--- src/rtl/game_pkg.sv ---
// Shared types and helpers for the VGA board-game sprite blocks.
package game_pkg;

  typedef enum logic {
    MANUAL = 1'b0,
    BOUNCE = 1'b1
  } mode_t;

  localparam int GAME_SCREEN_W = 1280;
  localparam int GAME_SCREEN_H = 800;

  function automatic int clamp_coord(input int v, input int hi);
    if (v < 0) return 0;
    if (v > hi) return hi;
    return v;
  endfunction

endpackage

--- src/rtl/tick_gen.sv ---
// Game-tick divider: registered one-cycle pulse every TICK_DIV clocks.
module tick_gen #(
  parameter int TICK_DIV = 524288
) (
  input  logic clk,
  input  logic rst,
  output logic tick
);

  localparam int CW = $clog2(TICK_DIV);

  if (TICK_DIV < 2) begin : g_bad_div
    $error("tick_gen: TICK_DIV must be at least 2");
  end

  logic [CW-1:0] cnt;

  // tick is registered one cycle early so it is high while cnt == TICK_DIV-1
  always_ff @(posedge clk) begin
    if (rst) begin
      cnt  <= '0;
      tick <= 1'b0;
    end else begin
      cnt  <= (cnt == CW'(TICK_DIV - 1)) ? '0 : cnt + CW'(1);
      tick <= (cnt == CW'(TICK_DIV - 2));
    end
  end

endmodule

--- src/rtl/sprite_ctrl.sv ---
// Single-sprite controller: tick-driven manual/bounce motion clamped to the
// screen, plus registered raster hit flags for the drawing pipeline.
module sprite_ctrl
  import game_pkg::*;
#(
  parameter int SCREEN_W = GAME_SCREEN_W,
  parameter int SCREEN_H = GAME_SCREEN_H,
  parameter int OBJ_W    = 140,
  parameter int OBJ_H    = 200,
  parameter int STEP     = 1,
  parameter int TICK_DIV = 524288,
  parameter int START_X  = 520,
  parameter int START_Y  = 300,
  parameter int XW       = 11,
  parameter int YW       = 10
) (
  input  logic          clk,
  input  logic          rst,
  input  logic          in_up,
  input  logic          in_down,
  input  logic          in_left,
  input  logic          in_right,
  input  logic          mode,
  input  logic          freeze,
  input  logic [XW-1:0] curr_x,
  input  logic [YW-1:0] curr_y,
  output logic [XW-1:0] pos_x,
  output logic [YW-1:0] pos_y,
  output logic          tick,
  output logic          hit,
  output logic          hit_lower
);

  localparam int XMAX = SCREEN_W - OBJ_W;
  localparam int YMAX = SCREEN_H - OBJ_H;
  localparam int MIN_RANGE = (XMAX < YMAX) ? XMAX : YMAX;

  localparam logic signed [XW:0] STEP_X = (XW+1)'(STEP);
  localparam logic signed [YW:0] STEP_Y = (YW+1)'(STEP);
  localparam logic signed [XW:0] XMAX_S = (XW+1)'(XMAX);
  localparam logic signed [YW:0] YMAX_S = (YW+1)'(YMAX);
  localparam logic [XW:0] OBJ_W_X  = (XW+1)'(OBJ_W);
  localparam logic [YW:0] OBJ_H_Y  = (YW+1)'(OBJ_H);
  localparam logic [YW:0] HALF_H_Y = (YW+1)'(OBJ_H / 2);

  if (OBJ_W < 1 || OBJ_W > SCREEN_W) begin : g_bad_obj_w
    $error("sprite_ctrl: OBJ_W out of range");
  end
  if (OBJ_H < 2 || OBJ_H > SCREEN_H) begin : g_bad_obj_h
    $error("sprite_ctrl: OBJ_H out of range");
  end
  if (STEP < 1 || (MIN_RANGE > 0 && STEP > MIN_RANGE)) begin : g_bad_step
    $error("sprite_ctrl: STEP out of range");
  end
  if (START_X < 0 || START_X > XMAX || START_Y < 0 || START_Y > YMAX) begin : g_bad_start
    $error("sprite_ctrl: start position outside clamp range");
  end
  if (SCREEN_W >= (1 << XW) || SCREEN_H >= (1 << YW)) begin : g_bad_width
    $error("sprite_ctrl: coordinate width too narrow for screen");
  end

  tick_gen #(
    .TICK_DIV(TICK_DIV)
  ) u_tick_gen (
    .clk (clk),
    .rst (rst),
    .tick(tick)
  );

  mode_t state;
  logic  dir_x, dir_y;

  logic signed [XW:0] sx, cand_x;
  logic signed [YW:0] sy, cand_y;
  logic [XW-1:0]      nx;
  logic [YW-1:0]      ny;
  logic               ndx, ndy, dx_eff, dy_eff;
  logic               in_x, in_y, in_lower;

  always_comb begin
    sx     = $signed({1'b0, pos_x});
    sy     = $signed({1'b0, pos_y});
    cand_x = sx;
    cand_y = sy;
    nx     = pos_x;
    ny     = pos_y;
    ndx    = dir_x;
    ndy    = dir_y;
    // entering bounce restarts both directions as +
    dx_eff = (state == BOUNCE) ? dir_x : 1'b1;
    dy_eff = (state == BOUNCE) ? dir_y : 1'b1;
    if (mode) begin
      cand_x = dx_eff ? sx + STEP_X : sx - STEP_X;
      cand_y = dy_eff ? sy + STEP_Y : sy - STEP_Y;
      ndx    = dx_eff;
      ndy    = dy_eff;
      if (cand_x > XMAX_S) begin
        nx  = XW'(XMAX);
        ndx = 1'b0;
      end else if (cand_x[XW]) begin
        nx  = '0;
        ndx = 1'b1;
      end else begin
        nx = cand_x[XW-1:0];
      end
      if (cand_y > YMAX_S) begin
        ny  = YW'(YMAX);
        ndy = 1'b0;
      end else if (cand_y[YW]) begin
        ny  = '0;
        ndy = 1'b1;
      end else begin
        ny = cand_y[YW-1:0];
      end
    end else begin
      if (in_right && !in_left) cand_x = sx + STEP_X;
      else if (in_left && !in_right) cand_x = sx - STEP_X;
      if (in_down && !in_up) cand_y = sy + STEP_Y;
      else if (in_up && !in_down) cand_y = sy - STEP_Y;
      nx = XW'(clamp_coord(int'(cand_x), XMAX));
      ny = YW'(clamp_coord(int'(cand_y), YMAX));
    end
  end

  always_comb begin
    in_x     = ({1'b0, curr_x} >= {1'b0, pos_x}) &&
               ({1'b0, curr_x} < {1'b0, pos_x} + OBJ_W_X);
    in_y     = ({1'b0, curr_y} >= {1'b0, pos_y}) &&
               ({1'b0, curr_y} < {1'b0, pos_y} + OBJ_H_Y);
    in_lower = ({1'b0, curr_y} >= {1'b0, pos_y} + HALF_H_Y);
  end

  always_ff @(posedge clk) begin
    if (rst) begin
      state     <= MANUAL;
      pos_x     <= XW'(START_X);
      pos_y     <= YW'(START_Y);
      dir_x     <= 1'b1;
      dir_y     <= 1'b1;
      hit       <= 1'b0;
      hit_lower <= 1'b0;
    end else begin
      if (tick) begin
        state <= mode ? BOUNCE : MANUAL;
        if (!freeze) begin
          pos_x <= nx;
          pos_y <= ny;
          dir_x <= ndx;
          dir_y <= ndy;
        end
      end
      hit       <= in_x && in_y;
      hit_lower <= in_x && in_y && in_lower;
    end
  end

endmodule

--- config.mk ---
export PLATFORM = asap7
export DESIGN_NAME = sprite_ctrl
export DESIGN_NICKNAME = d
export VERILOG_FILES = /design/src/rtl/game_pkg.sv /design/src/rtl/tick_gen.sv /design/src/rtl/sprite_ctrl.sv
export SDC_FILE = /design/constraint.sdc
export NUM_CORES = 1
export LEC_CHECK = 0
export BUFFER_PORTS_ARGS = -buffer_cell BUFx2_ASAP7_75t_R
export CAP_MARGIN = 20
export CORE_UTILIZATION = 54
export CORNER = WC
export CTS_CLUSTER_DIAMETER = 50
export DETAILED_ROUTE_END_ITERATION = 16
export PLACE_DENSITY = 0.83
export SETUP_SLACK_MARGIN = 20.0
export SYNTH_ARGS = -nofsm -noshare
export SYNTH_HDL_FRONTEND = slang
export SYNTH_SLANG_ARGS = --single-unit
--- constraint.sdc ---
# times in ps, capacitances in fF
create_clock -name clk -period 560 [get_ports clk]
set_clock_uncertainty 15 [all_clocks]
set_input_delay 56 -clock clk [delete_from_list [all_inputs] [get_ports clk]]
set_output_delay 56 -clock clk [all_outputs]
set_load 1 [all_outputs]
# Yosys cells after proc, flatten, opt, wreduce, memory -nomap -nowiden
# Cells that the tools add are included.
# op_classes
order_cmp	11
multipliers	0
shift	0
addsub	8
eq_ne	2
n_div	0
bitwise_logic	1
n_reduce_logical	15
n_mux	37
# op_table
operator	n
2-to-1 mux 11 bit	10
2-to-1 mux 10 bit	6
2-to-1 mux 12 bit	4
equality test 19 bit (second input constant)	2
> comparator 12 bit (second input constant)	2
> comparator 11 bit (second input constant)	2
adder 19 x 1 -> 19 bit (second input constant)	1
2-to-1 mux 1 bit	17
adder 11 x 1 -> 12 bit (second input constant)	1
adder 11 x 8 -> 12 bit (second input constant)	1
less-than comparator 11 x 12 -> 1 bit	1
less-than comparator 12 x 1 -> 1 bit (second input constant)	1
subtractor 11 x 1 -> 12 bit (second input constant)	1
adder 10 x 1 -> 11 bit (second input constant)	1
adder 10 x 7 -> 11 bit (second input constant)	1
adder 10 x 8 -> 11 bit (second input constant)	1
>= comparator 10 x 11 -> 1 bit	1
>= comparator 11 bit	1
less-than comparator 10 x 11 -> 1 bit	1
less-than comparator 11 x 1 -> 1 bit (second input constant)	1
subtractor 10 x 1 -> 11 bit (second input constant)	1
>= comparator 10 bit	1
logical AND 1 bit	8
zero test 1 bit	4
4 further kinds	4
# word_totals
word_cells	83
latch_bits	0
mem_count	0
output_inout_bits	24
ramBits	0
mem_bits_ro	0
ff_bits	46

# Longest topological paths before layout
# Gate-level depths: netlist of the first run.
# depth
ltp_word	13
ltp_mapped	11
depth_no_buf	8

# Modules after synthesis
# Synthesis of the first run repeated with hierarchy kept, for this count alone.
# unflattened
hier_cells	683
area_unflattened_um2	80.875
# modules_own_cells
module	area_per_inst_um2	instances	seq_area_each_um2	cells_per_inst
sprite_ctrl	68.016	1	7.582	594
tick_gen	12.860	1	5.832	89

# Worst setup path after synthesis of the first run
# OpenSTA, ideal clock, no wires.
# synth_path
path_kind	register to register
from	reg pos_y[0]
to	reg pos_y[4]
synth_period_minus_slack_ps	569.9
stages_incl_launch_ff	10
path_buffers	1
arrival_ps	546.8
setup_slack_ps	-9.9
setup_time_ps	8.1
path_cell_list	DFFHQNx1 AND4x2 AND5x1 AO21x1 XNOR2x2 AO211x2 AO221x1 AO211x2 OA211x2 BUFx4f
# synth_via
elab_chain_len	11
elab_cells_between_ends	20
classes_between	add/sub: 2; order compare: 3; mux: 15
# synth_lines
item	line	text
start: declaration	sprite_ctrl.sv:28	output logic [YW-1:0] pos_y,
start signal: assignment	sprite_ctrl.sv:137	pos_y <= YW'(START_Y);
start signal: assignment	sprite_ctrl.sv:147	pos_y <= ny;
subtractor 10 x 1 -> 11 bit	sprite_ctrl.sv:94, sprite_ctrl.sv:119	
2-to-1 mux 11 bit	sprite_ctrl.sv:119	else if (in_up && !in_down) cand_y = sy - STEP_Y;
2-to-1 mux 11 bit	sprite_ctrl.sv:118	if (in_down && !in_up) cand_y = sy + STEP_Y;
2-to-1 mux 11 bit	sprite_ctrl.sv:92	if (mode) begin
> comparator 11 bit	game_pkg.sv:14	if (v > hi) return hi;
2-to-1 mux 1 bit (2 in series)	game_pkg.sv:14	
2-to-1 mux 1 bit	sprite_ctrl.sv:92	
2-to-1 mux 10 bit	game_pkg.sv:15	return v;
2-to-1 mux 10 bit	game_pkg.sv:14	
2-to-1 mux 10 bit (*)	sprite_ctrl.sv:92	
# Mark *: on every way between the ends. The rest lies on a longest branch, timed or not. The select of a mux whose other input is x is not followed.
# A chain may end at the register's enable or synchronous reset.

# Worst setup path in the final report of the first run
# layout_path
from	reg pos_x[1]
to	reg pos_x[5]
# layout_via
elab_chain_len	11
elab_cells_between_ends	20
classes_between	add/sub: 2; order compare: 3; mux: 15
# layout_lines
item	line	text
start: declaration	sprite_ctrl.sv:27	output logic [XW-1:0] pos_x,
start signal: assignment	sprite_ctrl.sv:136	pos_x <= XW'(START_X);
start signal: assignment	sprite_ctrl.sv:146	pos_x <= nx;
subtractor 11 x 1 -> 12 bit	sprite_ctrl.sv:93, sprite_ctrl.sv:117	
2-to-1 mux 12 bit	sprite_ctrl.sv:117	else if (in_left && !in_right) cand_x = sx - STEP_X;
2-to-1 mux 12 bit	sprite_ctrl.sv:116	if (in_right && !in_left) cand_x = sx + STEP_X;
2-to-1 mux 12 bit	sprite_ctrl.sv:92	
> comparator 12 bit	game_pkg.sv:14	
2-to-1 mux 1 bit (2 in series)	game_pkg.sv:14	
2-to-1 mux 1 bit	sprite_ctrl.sv:92	
2-to-1 mux 11 bit	game_pkg.sv:15	
2-to-1 mux 11 bit	game_pkg.sv:14	
2-to-1 mux 11 bit (*)	sprite_ctrl.sv:92	
# Marked as above.

==> results of run 1 <==
-- repair_timing --
action	in CTS	in global routing
gates resized for setup	7	9
setup endpoints to repair	20	22
setup buffers	6	8
pin swaps	11	13
-- metrics by stage --
| stage | hold WS (ps) | setup WS (ps) | utilization [%] | area [um^2] |
|---|---|---|---|---|
| floorplan | 79.2 | -7.28 | - | 80.1 |
| global placement | 81.6 | -1.68 | 61.1 | 87.7 |
| detailed placement | 82.1 | -8.50 | 61.1 | 87.7 |
| CTS | 10.7 | -12.1 | 62.1 | 89.3 |
| global route | 12.1 | -32.0 | 62.8 | 90.3 |
| finish | 11.3 | -20.4 | 62.8 | 90.3 |
-- worst register-to-register path: stages (launching register included) --
cell and delay (ps):
DFFHQNx1 106, AND4x1 66, BUFx6f 35, AND4x1 50
AO32x1 52, XNOR2x2 59, OA31x2 52, AO31x2 49
OA211x2 55, OA21x2 38
-- routing by layer --
layer,up-vias,GRT usage (%),wire (um)
M7,-,0,0
M6,0,0,0
M5,0,2.06,44
M4,65,2.98,273
M3,608,23.6,942
M2,3664,25.4,609
M1,2698,-,-
-- area by class of cell --
class	count	area [um^2]
multi-input cells	528	60.6
fillers	716	53.5
flip-flops and latches	46	13.4
repair buffers	137	10.6
well taps	88	2.57
inverters	47	2.10
clock buffers	6	0.714
clock inverters	2	0.190
-- power by group through the flow --
stage          registers (mW)  logic (mW)  clock network (mW)
2_1_floorplan          0.0806      0.0179                   0
3_3_place_gp           0.0805      0.0249                   0
3_5_place_dp           0.0805      0.0253                   0
4_1_cts                0.0771      0.0254              0.0483
5_1_grt                0.0772      0.0266              0.0504
6_report               0.0772      0.0256              0.0478
-- cells by family (layout without fill, tap and decap cells) --
| logic type | count (synthesis) | in the layout | share of synthesized area [%] |
|---|---|---|---|
| adder cells (fa/ha/maj) | 9 | 9 | 1.48 |
| XOR/XNOR | 42 | 42 | 8.44 |
| AND/OR/NAND/NOR | 241 | 241 | 29.0 |
| buffers and inverters | 95 | 192 | 7.59 |
| AO/OA/AOI/OAI | 236 | 236 | 36.6 |
| flip-flops | 46 | 46 | 16.8 |
-- worst max path at each step --
stage	endpoint	slack [ps]	depth (start not counted)
2_1_floorplan	pos_y[4]	-7	9
3_3_place_gp	pos_x[6]	-2	9
3_5_place_dp	pos_x[5]	-9	9
4_1_cts	pos_x[5]	-12	9
5_1_grt	pos_x[5]	-32	9
6_report	pos_x[5]	-20	9
-- flip-flops by register name, summed over array words and instances, names as in the netlist --
name,cells
u_tick_gen.cnt,19
pos_x,11
pos_y,10
dir_x,1
dir_y,1
hit,1
hit_lower,1
state,1
u_tick_gen.tick,1
-- cell usage in the layout, fill, tap and decap left out, types with 5 or more instances in the layout --
master | synthesis | routed
AND4x1 | 13 | 13
OR2x2 | 20 | 20
XOR2x2 | 5 | 5
AO211x2 | 7 | 7
AOI211x1 | 7 | 7
OR4x1 | 17 | 17
AND2x2 | 46 | 46
AOI21x1 | 13 | 13
AO221x1 | 18 | 18
XNOR2x2 | 37 | 37
AO22x1 | 8 | 8
OR3x1 | 25 | 25
NAND2x1 | 31 | 29
NOR3x1 | 9 | 9
BUFx6f | 4 | 5
BUFx4 | 0 | 5
INVx1 | 47 | 44
AO21x1 | 50 | 50
AOI221x1 | 5 | 5
OA211x2 | 17 | 17
OA22x2 | 7 | 7
MAJx2 | 9 | 9
NOR2x1 | 18 | 18
AO32x1 | 26 | 26
DFFHQNx1 | 46 | 45
AND3x1 | 46 | 45
OA31x2 | 6 | 6
BUFx3 | 5 | 14
BUFx2 | 36 | 116
OA21x2 | 50 | 50
AND5x1 | 7 | 6
OAI21x1 | 7 | 7
==> results.yml, run 1 <==
cells_and_area:
  final_nets: 794
  fin_cells: 854
  area_growth_pct: 13.1
  n_antenna_cell: 0
  drive_above_1_share_pct: 48.6
timing:
  max-slew-margin-rel_pct: 55.4
  hold_violations: 0
  post-route-period-util_pct: 104
  setup_ws_ps: -20.4
  clock.fmax_mhz: 1720
  fin_crit_ps: 580
  rsz0062_at_grt: "true"
  tns_ps: -127
  slew_viol_final: 0
  setup_viol: 10
  max_slew.worst_pin.slew_ps: 143
min_path:
  hold_path_end: "pos_x[2]"
  hp-start: "rst"
  hp-class: "in2reg"
  hold_depth: 2
logic_synthesis:
  ys_seq_area_share_pct: 16.8
  async_flop_share_pct: 0
  synth_common_cells: "50 x AO21x1, 50 x OA21x2, 47 x INVx1"
  synth-seq-cells: 46
  syn_avg_cell_area_um2: 0.119
  ys.flop_type: "DFFHQNx1"
  synth_nets: 698
  yosysWarnings: 1
  synth_top_area_share_pct: 16.8
  synth_area_leader_cell: "DFFHQNx1"
  yosys.cell_types.count: 45
  synth_area_leaders: "DFFHQNx1 17%, XNOR2x2 7.4%, OA21x2 6.4%"
  synth_area_um2: 79.8
  synthCells: 669
setup_path:
  cp_max_fo: 7
  critical-path-top-delay-family: "compound AO/OA/AOI/OAI gates"
  required_ps: 630
  critPathBufInv: 1
  r2r_slack_ps: -20
  crit_path_cell_trace: "AND4x1 > BUFx6f > AND4x1 > AO32x1 > XNOR2x2 > OA31x2 > AO31x2 > OA211x2 > OA21x2"
  crit_slowest_cell: "DFFHQNx1"
  arrival_ps: 650
  critPathKind: "reg2reg"
  crit_path_start_kind: "register"
  cp-end-kind: "register"
  r2r-end: "pos_x[5]"
  crit_path_start: "pos_x[1]"
  rr_worst_depth: 9
  critPathMaxStageDelay_ps: 106
  cp_common_cell: "AND4x1"
  r2r_start: "pos_x[1]"
detailed_routing:
  num_vias: 7035
  wl_per_cell_um: 2.19
  viasPerCell: 8.24
  drtPass1Iterations: 4
  drtAntennaViolNets: 0
  first_iter_violations: 216
  remaining_drc_errors: 0
  wl_um: 1870
global_routing:
  grt_max_degree: 26
  grt_usage_pct: 11.2
  grt_overflow: 0
  grt_pass1_wl_um: 2950
  grt_pass1_vias: 6379
place:
  place_congestion: 0.622
  dp_cells: 832
  portBuffers: 52
  place_hpwl_um: 1450
clock_network:
  htree_num_levels: 2
  clk_path_buf_depth: 2
  hold_buffers: 0
  clkSinkCount: 46
  cts_root_buf: "BUFx4"
  clock_latency_ps: 88
  numCtsBuffers: 5
  cts_tree: "done"
  clkTransAtPathRegs_ps: 45
floorplan:
  num_rows: 44
  core_um2: 144
  dieWidth_um: 14.2
  start_util_pct: 55.5
  pin_count: 53
  die-area_um2: 200
  die_h_um: 14.2
power_and_ir_drop:
  total_power_uw: 151
  seqPwrFrac_pct: 51.2
  p_comb_share_pct: 17.0
  p_int_uw: 109
  p_sw_uw: 40.6
  peakVddDrop_mv: 0.866
  p_clk_share_pct: 31.8
  sw_frac_of_total_pct: 27.0
  powerDensity_nw_per_um2: 1670
  leakage_nw: 1320
run:
  max-cap-violations: 0
run_status:
  violations: "negative setup slack"
  outcome: "finished, violations left"
No activity file was read; power rests on OpenSTA's default activity.
==> inputs of run 2 (changes only) <==
--- a/config.mk
+++ b/config.mk
@@ -7,12 +7,13 @@
 export LEC_CHECK = 0
 export BUFFER_PORTS_ARGS = -buffer_cell BUFx2_ASAP7_75t_R
 export CAP_MARGIN = 20
-export CORE_UTILIZATION = 54
+export CORE_UTILIZATION = 32
 export CORNER = WC
 export CTS_CLUSTER_DIAMETER = 50
 export DETAILED_ROUTE_END_ITERATION = 16
-export PLACE_DENSITY = 0.83
+export PLACE_DENSITY = 0.57
 export SETUP_SLACK_MARGIN = 20.0
+export SLEW_MARGIN = 0
 export SYNTH_ARGS = -nofsm -noshare
 export SYNTH_HDL_FRONTEND = slang
 export SYNTH_SLANG_ARGS = --single-unit
==> constraint.sdc (replaced) <==
# times in ps, capacitances in fF
create_clock -name clk -period 560 [get_ports clk]
set_clock_uncertainty 15 [all_clocks]
set_input_delay 84 -clock clk [delete_from_list [all_inputs] [get_ports clk]]
set_output_delay 84 -clock clk [all_outputs]
set_load 1 [all_outputs]
==> run 2 against run 1 <==
The flow still finishes with violations (negative setup slack); fmax rose by 3.4%; sequential power barely moved; sequential share of layout area fell by 0.37 points; non-clock buffer count rose by 20; critical path type unchanged; critical endpoint is now pos_x[9]; highest routed layer unchanged.
==> results.yml, run 2 (same netlist as run 1, synthesis figures left out) <==
setup_path:
  critPathMaxStageDelay_ps: 106
  cp_common_cell: "AND4x1"
  r2r_slack_ps: -1
  crit_path_start_kind: "register"
  critPathKind: "reg2reg"
  crit_path_cell_trace: "AND4x1 > BUFx6f > AND4x1 > AO32x1 > XNOR2x2 > OA31x2 > NOR3x1 > AND3x1 > OA21x2"
  crit_slowest_cell: "DFFHQNx1"
  r2r_start: "pos_x[0]"
  required_ps: 614
  r2r-end: "pos_x[9]"
  cp-end-kind: "register"
  cp_max_fo: 6
  arrival_ps: 615
  rr_worst_depth: 9
detailed_routing:
  num_vias: 7007
  first_iter_violations: 179
  wl_per_cell_um: 2.21
  viasPerCell: 7.77
  drtAntennaViolNets: 0
  wl_um: 1990
  remaining_drc_errors: 0
  drtPass1Iterations: 4
cells_and_area:
  final_nets: 814
  largest_register: "u_tick_gen.cnt"
  largest_registers: "u_tick_gen.cnt: 19 flops, pos_x: 11 flops, pos_y: 10 flops"
  area_growth_pct: 16.0
  n_antenna_cell: 0
  drive_above_1_share_pct: 49.6
  final_cell_mix: "138 x BUFx2, 50 x OA21x2, 50 x AO21x1, 46 x AND2x2, 46 x AND3x1"
  fillerInstances: 1256
  final_common_cell: "BUFx2"
  largest_register_ffs: 19
  fin_cells: 902
min_path:
  hp-start: "mode"
  hold_path_end: "dir_x"
  hold_depth: 3
  hp-class: "in2reg"
place:
  dp_cells: 885
  place_hpwl_um: 1560
  dpl_worst_slack_ps: -3.85
  place_congestion: 0.579
  portBuffers: 52
power_and_ir_drop:
  p_int_uw: 109
  peakVddDrop_mv: 0.993
  seqPwrFrac_pct: 50.9
  p_sw_uw: 41.3
  sw_frac_of_total_pct: 27.3
  p_clk_share_pct: 31.9
  p_comb_share_pct: 17.2
  powerDensity_nw_per_um2: 1640
  leakage_nw: 1360
floorplan:
  core_um2: 246
  pin_count: 53
  dieWidth_um: 17.8
  die_h_um: 17.8
  start_util_pct: 32.4
  die-area_um2: 316
  num_rows: 58
clock_network:
  hold_buffers: 0
  htree_num_levels: 2
  numCtsBuffers: 5
  clk_path_buf_depth: 2
  clock_latency_ps: 87
  cts_tree: "done"
  cts_root_buf: "BUFx4"
  clkSinkCount: 46
  clkTransAtPathRegs_ps: 44
timing:
  setup_viol: 7
  max_slew.worst_pin.slew_ps: 130
  post-route-period-util_pct: 100
  slew_viol_final: 0
  max-slew-margin-rel_pct: 59.3
  tns_ps: -4.99
  hold_violations: 0
  setup_ws_ps: -1.22
  rsz0062_at_grt: "true"
  fin_crit_ps: 561
  clock.fmax_mhz: 1780
global_routing:
  grt_max_degree: 23
  grt_pass1_wl_um: 3110
  grt_pass1_vias: 6197
  grt_usage_pct: 7.39
  grt_overflow: 0
run:
  max-cap-violations: 0
run_status:
  outcome: "finished, violations left"
  violations: "negative setup slack"
==> run 2: what timing repair did <==
item                                    4_1_cts  5_1_grt
setup buffers                                 4        5
pin swaps                                    16       13
endpoints found under the setup margin       15       17
cloned                                        0        0
resized for setup                             8        4
==> run 2: critical path: cells and delay by family (launching register included) <==
kind,cells,cell delay [ps]
AO/OA/AOI/OAI,3,131
XOR/XNOR,1,57
buffers and inverters,1,33
AND/OR/NAND/NOR,4,199
flip-flops,1,106
==> run 2: worst max-delay path by stage <==
stage	slack, ps	to	depth (start not counted)	from
6_report	-1	pos_x[9]	9	pos_x[0]
3_3_place_gp	-9	pos_x[3]	8	pos_x[0]
3_5_place_dp	-4	pos_x[6]	8	pos_x[0]
5_1_grt	-13	pos_x[7]	9	pos_x[1]
4_1_cts	3	pos_x[6]	9	pos_x[0]
2_1_floorplan	-7	pos_y[4]	9	pos_y[0]
==> run 2: layout make-up <==
| type | count | area, um^2 | share of cell area [%] |
|---|---|---|---|
| Multi-Input combinational cell | 528 | 60.5 | 65.4 |
| Clock inverter | 2 | 0.190 | 0.205 |
| Sequential cell | 46 | 13.4 | 14.5 |
| Timing Repair Buffer | 157 | 12.2 | 13.2 |
| Inverter | 47 | 2.10 | 2.27 |
| Clock buffer | 6 | 0.714 | 0.772 |
| Tap cell | 116 | 3.38 | 3.66 |
==> run 2: stage by stage <==
stage / util [%] / hold slack, ps / cell area (um^2) / power (mW)
6_report: 37.6 / 50.3 / 92.5 / 0.152
5_1_grt: 37.6 / 51.2 / 92.5 / 0.156
4_1_cts: 37.4 / 47.3 / 92.0 / 0.152
3_5_place_dp: 36.9 / 81.7 / 90.7 / 0.107
3_3_place_gp: 36.9 / 81.7 / 90.7 / 0.107
2_1_floorplan: - / 79.2 / 80.1 / 0.0985
==> run 2: routing by layer <==
metal | vias up | global-route usage, % | wire length (um)
M1 | 2738 | - | -
M7 | - | 0 | 0
M6 | 0 | 0 | 0
M2 | 3896 | 18.3 | 840
M5 | 0 | 1.09 | 30
M3 | 330 | 14.9 | 981
M4 | 43 | 1.59 | 139
==> run 2: power groups by stage <==
stage / clock [mW] / sequential [mW] / combinational [mW]
after floorplan: 0 / 0.0806 / 0.0179
after global placement: 0 / 0.0805 / 0.0261
after detailed placement: 0 / 0.0805 / 0.0261
after CTS: 0.0490 / 0.0771 / 0.0262
after global routing: 0.0513 / 0.0771 / 0.0275
final: 0.0484 / 0.0771 / 0.0261
==> inputs of run 3 (changes only) <==
--- a/config.mk
+++ b/config.mk
@@ -11,7 +11,7 @@
 export CORNER = WC
 export CTS_CLUSTER_DIAMETER = 50
 export DETAILED_ROUTE_END_ITERATION = 16
-export PLACE_DENSITY = 0.57
+export PLACE_DENSITY = 0.62
 export SETUP_SLACK_MARGIN = 20.0
 export SLEW_MARGIN = 0
 export SYNTH_ARGS = -nofsm -noshare
==> run 3 against run 2 <==
The run still ends with negative setup slack unresolved; die area unchanged; non-clock buffer count decreased by 14; sequential cell count unchanged; core utilization decreased by 0.32 points; combinational power about the same; worst setup slack got worse by 12 ps; power decreased by 0.45%.
==> results.yml, run 3 (same netlist as run 1, synthesis figures left out) <==
setup_path:
  critical-path-top-delay-family: "simple AND/OR/NAND/NOR gates"
  crit_path_cell_trace: "BUFx3 > OR4x1 > BUFx3 > NOR2x1 > AO32x1 > XNOR2x2 > OA31x2 > NOR3x1 > AND3x1 > OA21x2"
  crit_path_start_kind: "register"
  r2r-end: "pos_x[9]"
  cp_max_fo: 4
  r2r_start: "pos_x[3]"
  cp-end-kind: "register"
  critPathMaxStageDelay_ps: 103
  arrival_ps: 630
  required_ps: 617
  crit_path_start: "pos_x[3]"
  critPathKind: "reg2reg"
  critPathBufInv: 2
  cp_common_cell: "BUFx3"
  crit_slowest_cell: "DFFHQNx1"
  r2r_slack_ps: -14
  rr_worst_depth: 10
power_and_ir_drop:
  p_sw_uw: 44.8
  sw_frac_of_total_pct: 29.7
  p_int_uw: 105
  p_clk_share_pct: 31.7
  seqPwrFrac_pct: 51.1
  powerDensity_nw_per_um2: 1650
  p_comb_share_pct: 17.2
  leakage_nw: 1340
  peakVddDrop_mv: 0.934
cells_and_area:
  area.sequential_um2: 13.4
  area_growth_pct: 15.0
  final_common_cell: "BUFx2"
  fin_util_pct: 37.3
  n_antenna_cell: 0
  fillerInstances: 1211
  largest_register_ffs: 19
  largest_registers: "u_tick_gen.cnt: 19 flops, pos_x: 11 flops, pos_y: 10 flops"
  multi_input_area_um2: 60.7
  drive_above_1_share_pct: 48.7
  final_nets: 800
  largest_register: "u_tick_gen.cnt"
  final_cell_mix: "122 x BUFx2, 50 x OA21x2, 50 x AO21x1, 46 x AND2x2, 46 x AND3x1"
global_routing:
  grt_pass1_vias: 6209
  grt_usage_pct: 7.40
  grt_pass1_wl_um: 3120
  grt_max_degree: 24
  grt_overflow: 0
detailed_routing:
  remaining_drc_errors: 0
  wirelength_m2_um: 798
  first_iter_violations: 192
  drtPass1Iterations: 4
  viasPerCell: 7.86
  wl_um: 1980
  m4WireLength_um: 165
  num_vias: 6981
  drtAntennaViolNets: 0
  route.m3.wl_um: 977
  wl_per_cell_um: 2.23
timing:
  max-slew-margin-rel_pct: 58.0
  setup_viol: 9
  max_slew.worst_pin.slew_ps: 134
  slew_viol_final: 0
  setup_ws_ps: -13.6
  hold-worst-slack_ps: 42.5
  fin_crit_ps: 574
  hold_violations: 0
  clock.fmax_mhz: 1740
  rsz0062_at_grt: "true"
  post-route-period-util_pct: 102
  tns_ps: -79.1
min_path:
  hp-class: "in2reg"
  hold_path_end: "dir_x"
  hp-start: "mode"
  hold_depth: 3
place:
  portBuffers: 52
  place_hpwl_um: 1530
  place_congestion: 0.607
floorplan:
  start_util_pct: 32.4
  die-area_um2: 316
  dieWidth_um: 17.8
  num_rows: 58
  die_h_um: 17.8
  core_um2: 246
  pin_count: 53
run_status:
  violations: "negative setup slack"
  outcome: "finished, violations left"
clock_network:
  htree_num_levels: 2
  cts_root_buf: "BUFx4"
  clock_latency_ps: 90
  cts_tree: "done"
  numCtsBuffers: 5
  clkSinkCount: 46
  clk_path_buf_depth: 2
  clkTransAtPathRegs_ps: 48
run:
  max-cap-violations: 0
-- run 3: worst max-delay path by stage --
stage                     cells past startpoint        to
after floorplan                               9  pos_y[4]
after global placement                        9  pos_x[8]
after detailed placement                      9  pos_x[8]
after CTS                                    10  pos_x[9]
after global routing                         10  pos_x[9]
final                                        10  pos_x[9]
-- run 3: area by class of cell --
| cell class | count | share of cell area [%] |
|---|---|---|
| inverters | 47 | 2.27 |
| well taps | 116 | 3.69 |
| multi-input cells | 528 | 66.1 |
| repair buffers | 143 | 12.1 |
| flip-flops and latches | 46 | 14.6 |
| clock buffers | 5 | 0.556 |
| clock inverters | 3 | 0.620 |
-- run 3: metrics by stage --
step	instance area [um^2]	setup WS, ps	power [mW]	std cells
floorplan	80.1	-7.28	0.0985	669
global placement	89.5	-5.00	0.106	871
detailed placement	89.5	-8.38	0.106	871
CTS	91.5	-8.33	0.151	886
global route	91.8	-24.3	0.155	888
finish	91.8	-13.6	0.151	888
-- run 3: layer usage --
layer | global-route usage [%] | part of all wire [%] | vias up
M1 | - | - | 2709
M7 | 0 | 0 | -
M3 | 15.2 | 49 | 368
M2 | 17.6 | 40 | 3860
M4 | 1.66 | 8.3 | 44
M6 | 0 | 0 | 0
M5 | 1.41 | 2.0 | 0
-- run 3: worst reg2reg max path, stage delays in order, from the launching register on --
cell,delay [ps]
DFFHQNx1,103
BUFx3,41
OR4x1,65
BUFx3,37
NOR2x1,16
AO32x1,42
XNOR2x2,65
OA31x2,50
NOR3x1,43
AND3x1,47
OA21x2,33
-- run 3: power by group through the flow --
| stage | Sequential (mW) | Combinational (mW) | Clock [mW] |
|---|---|---|---|
| after floorplan | 0.0806 | 0.0179 | 0 |
| after global placement | 0.0805 | 0.0259 | 0 |
| after detailed placement | 0.0805 | 0.0259 | 0 |
| after CTS | 0.0771 | 0.0260 | 0.0482 |
| after global routing | 0.0771 | 0.0272 | 0.0504 |
| final | 0.0771 | 0.0260 | 0.0479 |
-- run 3: what timing repair did --
action | in CTS | in global routing
hold buffers | 0 | 0
setup buffers | 7 | 2
pin swaps | 10 | 12
endpoints found under the setup margin | 18 | 20
gates resized for setup | 8 | 4
